## config.mk

```make
export PLATFORM = asap7
export DESIGN_NAME = text_mode_renderer
export DESIGN_NICKNAME = d
export VERILOG_FILES = /design/src/rtl/text_mode_renderer.sv
export SDC_FILE = /design/constraint.sdc
export NUM_CORES = 1
export LEC_CHECK = 0
export BUFFER_PORTS_ARGS = -buffer_cell BUFx2_ASAP7_75t_R
export CAP_MARGIN = 30
export CORE_MARGIN = 2
export CORE_UTILIZATION = 53
export CORNER = TC
export DETAILED_ROUTE_END_ITERATION = 10
export HOLD_SLACK_MARGIN = 15.0
export PLACE_DENSITY = 0.94
export RECOVER_POWER = 25
export SETUP_SLACK_MARGIN = 15.0
export SYNTH_ARGS = -nofsm -noshare
export SYNTH_HDL_FRONTEND = slang
export SYNTH_SLANG_ARGS = --single-unit
```

## constraint.sdc

```tcl
# times in ps, capacitances in fF
create_clock -name clk -period 1029 [get_ports clk]
set_input_delay 205.8 -clock clk [delete_from_list [all_inputs] [get_ports clk]]
set_output_delay 205.8 -clock clk [all_outputs]
set_load 10 [all_outputs]
```

## src/rtl/text_mode_renderer.sv

```systemverilog
// text_mode_renderer: converts raster coordinates into RGB888 pixels for an
// 80x30 text screen of 8x16 cells (8x8 glyphs, each glyph row shown twice).
// Reads char/attr RAM and the font ROM, overlays a blinking underline cursor,
// and delays sync/DE so every output lines up with its pixel (3 clk latency).
//
// Ports
//   clk, rst                        pixel clock, synchronous active-high reset
//   pix_x, pix_y, pix_de            raster position and active-video flag
//   pix_hsync, pix_vsync            syncs from the timing generator
//   video_char_addr                 char/attr RAM address (combinational)
//   video_char_data, video_attr_data RAM read data, valid 1 clk after address
//   font_addr                       {char_code, glyph_row} (combinational)
//   font_data                       glyph row, valid 1 clk after font_addr
//   cursor_en, cursor_x, cursor_y   cursor overlay control
//   rgb_r, rgb_g, rgb_b             pixel colour
//   out_de, out_hsync, out_vsync    delayed DE/syncs aligned with rgb
module text_mode_renderer #(
   parameter int unsigned COLS         = 80,
   parameter int unsigned ROWS         = 30,
   parameter int unsigned BLINK_FRAMES = 32
) (
   input  logic        clk,
   input  logic        rst,
   input  logic [9:0]  pix_x,
   input  logic [9:0]  pix_y,
   input  logic        pix_de,
   input  logic        pix_hsync,
   input  logic        pix_vsync,
   output logic [11:0] video_char_addr,
   input  logic [7:0]  video_char_data,
   input  logic [7:0]  video_attr_data,
   output logic [10:0] font_addr,
   input  logic [7:0]  font_data,
   input  logic        cursor_en,
   input  logic [6:0]  cursor_x,
   input  logic [4:0]  cursor_y,
   output logic [7:0]  rgb_r,
   output logic [7:0]  rgb_g,
   output logic [7:0]  rgb_b,
   output logic        out_de,
   output logic        out_hsync,
   output logic        out_vsync
);

   localparam logic [7:0] BLINK_LAST = 8'(BLINK_FRAMES - 1);

   // CGA 16-colour palette
   function automatic logic [23:0] cga(input logic [3:0] idx);
      logic [23:0] c;
      case (idx)
         4'h0:    c = 24'h000000;
         4'h1:    c = 24'h0000AA;
         4'h2:    c = 24'h00AA00;
         4'h3:    c = 24'h00AAAA;
         4'h4:    c = 24'hAA0000;
         4'h5:    c = 24'hAA00AA;
         4'h6:    c = 24'hAA5500;
         4'h7:    c = 24'hAAAAAA;
         4'h8:    c = 24'h555555;
         4'h9:    c = 24'h5555FF;
         4'hA:    c = 24'h55FF55;
         4'hB:    c = 24'h55FFFF;
         4'hC:    c = 24'hFF5555;
         4'hD:    c = 24'hFF55FF;
         4'hE:    c = 24'hFFFF55;
         default: c = 24'hFFFFFF;
      endcase
      return c;
   endfunction

   // blink state
   logic       vs_prev_q;
   logic [7:0] frame_cnt_q, frame_cnt_d;
   logic       blink_phase_q, blink_phase_d;

   // S1 side-signal registers
   logic [2:0] s1_x_lo_q, s1_grow_q;
   logic       s1_hit_q, s1_de_q, s1_hs_q, s1_vs_q;

   // S2 registers
   logic [7:0] s2_attr_q;
   logic [2:0] s2_x_lo_q;
   logic       s2_hit_q, s2_de_q, s2_hs_q, s2_vs_q;

   // S3 output register
   logic [23:0] rgb_q, rgb_d;

   // S0 cell decode
   logic [6:0]  col_c;
   logic [5:0]  row_c;
   logic        in_range_c;
   logic [11:0] lin_addr_c;
   logic        cursor_hit_c;

   // S0: cell address and cursor hit; the hit already folds in line 14/15
   // and the blink phase so only one bit needs to travel down the pipe.
   always_comb begin
      col_c           = pix_x[9:3];
      row_c           = pix_y[9:4];
      in_range_c      = (32'(col_c) < COLS) && (32'(row_c) < ROWS);
      lin_addr_c      = {row_c, 6'b0} + 12'({row_c, 4'b0}) + 12'(col_c);
      video_char_addr = in_range_c ? lin_addr_c : 12'hFFF;
      cursor_hit_c    = cursor_en && blink_phase_q &&
                        (col_c == cursor_x) && (row_c == 6'(cursor_y)) &&
                        ((pix_y[3:0] == 4'd14) || (pix_y[3:0] == 4'd15));
   end

   // Font ROM address uses RAM data directly; it arrives alongside S1 regs.
   assign font_addr = {video_char_data, s1_grow_q};

   // Frame counter / blink phase, advanced on each vsync rising edge
   always_comb begin
      frame_cnt_d   = frame_cnt_q;
      blink_phase_d = blink_phase_q;
      if (pix_vsync && !vs_prev_q) begin
         if (frame_cnt_q == BLINK_LAST) begin
            frame_cnt_d   = 8'd0;
            blink_phase_d = !blink_phase_q;
         end else begin
            frame_cnt_d = frame_cnt_q + 8'd1;
         end
      end
   end

   // S3: pixel select, cursor override and blanking
   always_comb begin
      logic       pix_on;
      logic [3:0] idx;
      pix_on = font_data[3'd7 - s2_x_lo_q];
      idx    = (pix_on || s2_hit_q) ? s2_attr_q[3:0] : s2_attr_q[7:4];
      rgb_d  = s2_de_q ? cga(idx) : 24'h000000;
   end

   always_ff @(posedge clk) begin
      if (rst) begin
         vs_prev_q     <= 1'b0;
         frame_cnt_q   <= 8'd0;
         blink_phase_q <= 1'b1;
         s1_x_lo_q     <= 3'd0;
         s1_grow_q     <= 3'd0;
         s1_hit_q      <= 1'b0;
         s1_de_q       <= 1'b0;
         s1_hs_q       <= 1'b0;
         s1_vs_q       <= 1'b0;
         s2_attr_q     <= 8'd0;
         s2_x_lo_q     <= 3'd0;
         s2_hit_q      <= 1'b0;
         s2_de_q       <= 1'b0;
         s2_hs_q       <= 1'b0;
         s2_vs_q       <= 1'b0;
         rgb_q         <= 24'd0;
         out_de        <= 1'b0;
         out_hsync     <= 1'b0;
         out_vsync     <= 1'b0;
      end else begin
         vs_prev_q     <= pix_vsync;
         frame_cnt_q   <= frame_cnt_d;
         blink_phase_q <= blink_phase_d;
         s1_x_lo_q     <= pix_x[2:0];
         s1_grow_q     <= pix_y[3:1];
         s1_hit_q      <= cursor_hit_c;
         s1_de_q       <= pix_de;
         s1_hs_q       <= pix_hsync;
         s1_vs_q       <= pix_vsync;
         s2_attr_q     <= video_attr_data;
         s2_x_lo_q     <= s1_x_lo_q;
         s2_hit_q      <= s1_hit_q;
         s2_de_q       <= s1_de_q;
         s2_hs_q       <= s1_hs_q;
         s2_vs_q       <= s1_vs_q;
         rgb_q         <= rgb_d;
         out_de        <= s2_de_q;
         out_hsync     <= s2_hs_q;
         out_vsync     <= s2_vs_q;
      end
   end

   assign rgb_r = rgb_q[23:16];
   assign rgb_g = rgb_q[15:8];
   assign rgb_b = rgb_q[7:0];

endmodule
```

Word level (Yosys, flattened, before mapping)
Memories as Yosys holds them, arrays and structs flattened. A register that Yosys moved wholly into a read port is not among the register bits.
Index checks and enable logic that the tools add are counted.
W data, S select, Z words.
{"block": "op_classes", "n_addsub": 4, "n_lt_le_gt_ge": 3, "eq_ne": 5, "mux": 5, "n_bitwise": 1, "reduce_logical": 12}
{"op": "$add A12 B10 Y12", "count": 1}
{"op": "$add A12 B7 Y12", "count": 1}
{"op": "$mux W12", "count": 1}
{"op": "$add A8 B1 Y8 const B", "count": 1}
{"op": "$eq A4 B4 Y1 const B", "count": 2}
{"op": "$eq A8 B5 Y1 const B", "count": 1}
{"op": "$mux W8", "count": 1}
{"op": "$eq A7 B7 Y1", "count": 1}
{"op": "$lt A7 B7 Y1 const B", "count": 1}
{"op": "$eq A6 B5 Y1", "count": 1}
{"op": "$logic_and A1 B1 Y1", "count": 6}
{"op": "$lt A6 B5 Y1 const B", "count": 1}
{"op": "$lt A3 B4 Y1 const B", "count": 1}
{"op": "$mux W4", "count": 1}
{"op": "$bmux W1 S3", "count": 1}
{"op": "$sub A3 B3 Y3 const A", "count": 1}
{"op": "$logic_not A1 Y1", "count": 2}
{"op": "$logic_or A1 B1 Y1", "count": 2}
{"op": "$reduce_and A2 Y1", "count": 1}
{"op": "$reduce_or A2 Y1", "count": 1}
{"op": "$mux W1", "count": 1}
{"op": "$not A1 Y1", "count": 1}
{"block": "word_totals", "regBits": 37, "mem_bits_ro": 384, "input_bits": 62, "out_inout_bits": 50, "word_cells": 48, "n_memories": 1}
{"name": "(name not given)", "depth": 16, "word_bits": 24, "read_ports": 1, "rd_clocked_by_memory_dff": 1, "write_ports": 0, "line_no": "50", "text": "case (idx)"}

Longest topological paths before layout
{"block": "logic_depth", "ltp_word": 5, "mapped_depth": 9, "ltp_nobuf": 8}

Least setup slack after synthesis
Ideal clock, no wire load.
{"block": "synth_path", "path_kind": "in2out", "start": "in pix_y[4]", "end": "out video_char_addr[8]", "arrival_time_ps": 524.7, "required_ps": 823.2, "path_slack_ps": 298.5, "path_stages": 8, "n_path_buf": 0, "cell_sequence": "INVx1 FAx1 NAND2x1 FAx1 XNOR2x2 OR3x1 OA211x2 OR3x1"}
{"block": "synth_via", "elab_chain_cells": 3, "word_cells_on_any_way": 5, "cone_classes": "add/sub: 2; order compare: 1; mux: 1; reduce/logical: 1"}
{"element": "start: declaration", "line_no": "25", "text": "input logic [9:0] pix_y,"}
{"element": "$add A12 B10 Y12 or $lt A6 B5 Y1 (tied branches)", "line_no": "101, 100"}
{"element": "$add A12 B7 Y12 or $logic_and A1 B1 Y1 (tied branches)", "line_no": "101, 100"}
{"element": "$mux W12 *", "line_no": "102", "text": "video_char_addr = in_range_c ? lin_addr_c : 12'hFFF;"}
{"element": "end: declaration", "line_no": "29", "text": "output logic [11:0] video_char_addr,"}
Every way passes the cells marked *; elsewhere a longest branch is shown, timed or not.

Final worst setup path
{"block": "layout_path", "start": "in pix_y[6]", "end": "out video_char_addr[8]"}
The elaborated chain is that of the path after synthesis.

==> qor.yml <==
syn_area_um2: 33.0
report.final.hold_viol_count: 0
power_frac_clock_pct: 29.6
ys_types: 30
core_area_um2: 59.2
combPwrFrac_pct: 26.0
skew_ps: 5.80
insertedDiodeCount: 0
finalWeightedCongestion: 0.575
synthFlopType: "DFFHQNx1"
yosys_warnings: 1
r2r-start: "s1_vs_q$_SDFF_PP0_"
area_growth_syn_to_layout_pct: 21.1
whs_endpoint: "s2_hit_q$_SDFF_PP0_"
min_period_over_period_pct: 76.5
grt_pass1_wl_um: 1040
netlist_top_cells_area: "DFFHQNx1 (37%), AND2x2 (7.7%), BUFx2 (7.3%)"
hold_depth: 1
busiest_layer: "M2"
dr_wl_m4_um: 146
postRouteAntennaNets: 0
ys_seq_area_share_pct: 37.1
m3_usage_pct: 9.59
worst_hold_startpoint: "s1_hit_q$_SDFF_PP0_"
die_area_um2: 141
ys_async_sr_fraction_pct: 0
crit_fanout: 7
period_needed_ps: 788
cp_num_cells: 10
synth_top_cells_by_count: "DFFHQNx1 (42), INVx1 (39), BUFx2 (33)"
ys_ff_latch: 42
worstReg2RegEnd: "frame_cnt_q[7]$_SDFFE_PP0P_"
ff2ff_path_depth: 5
drt_pass1_iterations: 4
setup_viol: 0
leakagePower_nw: 34.2
layout-drive-gt1-share_pct: 51.2
pwr-share-seq_pct: 44.4
num_rows: 28
drt_iter0_drc: 43
wl_m3_um: 254
m4_usage_pct: 5.86
p_per_area_nw_per_um2: 2830
port_buffers: 94
drt-m2-wl_um: 208
clock-root-buffer: "BUFx2"
synth_largest_area_cell: "DFFHQNx1"
placed_cells: 386
start_util_pct: 55.7
start_kind: "input pin"
cts_tree: "built"
grt_max_degree: 27
grt_util_m2_pct: 9.95
worstPathCellList: "BUFx2 > INVx1 > FAx1 > NAND2x1 > FAx1 > XNOR2x2 > OR3x1 > OA211x2 > OR3x1 > BUFx2"
max_slew_margin_pct: 52.0
vias: 2333
cts_buffers: 5
cts.sinks: 42
hpwl_um: 588
hold_path_class: "register to register"
wirelength_um: 668
maxSlewViolCount: 0
swShare_pct: 31.0
synth_top_area_share_pct: 37.1
end_kind: "output port"
synth_nets: 335
grt_usage_pct: 5.74
rsz0062_at_grt: "no"
cpPeakStageDelay_ps: 76
route.detailed.drc: 0
fp.dieW_um: 11.9
p_int_w: 0.0000780
wl_per_cell_um: 1.70
die_h_um: 11.9
yosysMostFrequentCell: "DFFHQNx1"
cts_hold_buffers: 0
cp_num_buf_inv: 3
reg2reg_slack_ps: 755
avgSynthCellArea_um2: 0.122
gr-total-overflow: 0
via_per_inst: 5.92
fin_nets: 402
clk_latency_ps: 57
netSwitchingPower_w: 0.0000350
fin_cells: 394
cts_max_level: 2
path_class: "input pin to output port"
setup_tns_ps: 0
grt_pass1_vias: 2279
max_freq_ghz: 1.27
boundaryPins: 112
tightestPinTransition_ps: 154
status: "finished, final reports clean"
worstPathRequired_ps: 823
arrival_ps: 582
clk_pin_slew_ps: 44
netlist_instances: 270
maxCapViolations: 0
cts.path.max_buffers: 2
cts_resized: 0
ir_worst_vdd_v: 0.000952
cts_setup_buffers: 0
cpMaxStageDelayCell: "FAx1"
cp_top_family: "adder cells"
[cells by family after synthesis]
kind of cell	count (synthesis)	synth area share, %
buffers and inverters	73	12.9
flip-flops	42	37.1
AO/OA/AOI/OAI	41	14.6
AND/OR/NAND/NOR	96	26.1
adder cells (fa/ha/maj)	3	1.86
XOR/XNOR	15	7.34
[flip-flops by register name (all words and copies together), names as in the netlist]
register,count
blink_phase_q,1
out_de,1
s1_x_lo_q,3
s2_x_lo_q,3
s1_vs_q,1
out_vsync,1
s1_hit_q,1
rgb_q,5
s2_hit_q,1
s2_hs_q,1
frame_cnt_q,8
s1_grow_q,3
s1_de_q,1
s2_de_q,1
s2_attr_q,8
s2_vs_q,1
s1_hs_q,1
out_hsync,1
[cells in the final DEF, fill, tap and decap left out, drive strengths merged, types with 4 or more instances in the layout]
cell	n
OA21	8
AND4	5
BUF	100
AO221	4
OR2	12
INV	41
AND2	29
OR3	9
OA211	7
XNOR2	11
AND3	11
XOR2	4
AO21	10
NAND2	13
NOR2	12
DFFHQN	42
[area by class of cell]
cell class	instances	area, um2
multi-input cells	155	16.5
inverters	39	1.71
well taps	56	1.63
clock inverters	2	0.219
repair buffers	94	6.85
flip-flops and latches	42	12.2
fillers	295	19.3
clock buffers	6	0.802
[how the worst max path moves through the flow]
stage / startpoint / endpoint / slack [ps]
3_5_place_dp: pix_y[6] / video_char_addr[8] / 245
4_1_cts: pix_y[6] / video_char_addr[8] / 245
3_3_place_gp: pix_y[6] / video_char_addr[8] / 252
5_1_grt: pix_y[6] / video_char_addr[8] / 230
6_report: pix_y[6] / video_char_addr[8] / 241
2_1_floorplan: pix_y[4] / video_char_addr[8] / 299
[stage by stage]
step / setup slack, ps / cell area, um2 / utilization (%) / hold slack (ps) / total power [W]
2_1_floorplan: 299 / 33.0 / - / 48.9 / 0.0000775
3_3_place_gp: 252 / 38.9 / 65.7 / 48.9 / 0.0000814
3_5_place_dp: 245 / 38.9 / 65.7 / 49.1 / 0.0000817
4_1_cts: 245 / 39.9 / 67.5 / 43.9 / 0.000113
5_1_grt: 230 / 39.9 / 67.5 / 45.0 / 0.000116
6_report: 241 / 39.9 / 67.5 / 43.3 / 0.000113
[worst register-to-register path: cells and delay by family, from the launching register on]
kind,cells,stage delay [ps]
xor+xnor,1,36
flops,1,67
simple gates,4,158
[per-layer routing]
| layer | part of all wire [%] | vias to the layer above |
|---|---|---|
| M6 | 0 | 0 |
| M5 | 8.7 | 2 |
| M1 | - | 968 |
| M4 | 22 | 44 |
| M3 | 38 | 172 |
| M7 | 0 | - |
| M2 | 31 | 1147 |
[power groups by stage]
| stage | clock, W | combinational, W | sequential [W] |
|---|---|---|---|
| 2_1_floorplan | 0 | 0.0000253 | 0.0000522 |
| 3_3_place_gp | 0 | 0.0000291 | 0.0000523 |
| 3_5_place_dp | 0 | 0.0000294 | 0.0000523 |
| 4_1_cts | 0.0000337 | 0.0000295 | 0.0000502 |
| 5_1_grt | 0.0000351 | 0.0000306 | 0.0000503 |
| 6_report | 0.0000334 | 0.0000294 | 0.0000502 |
Power figures use the tool's default switching activity.
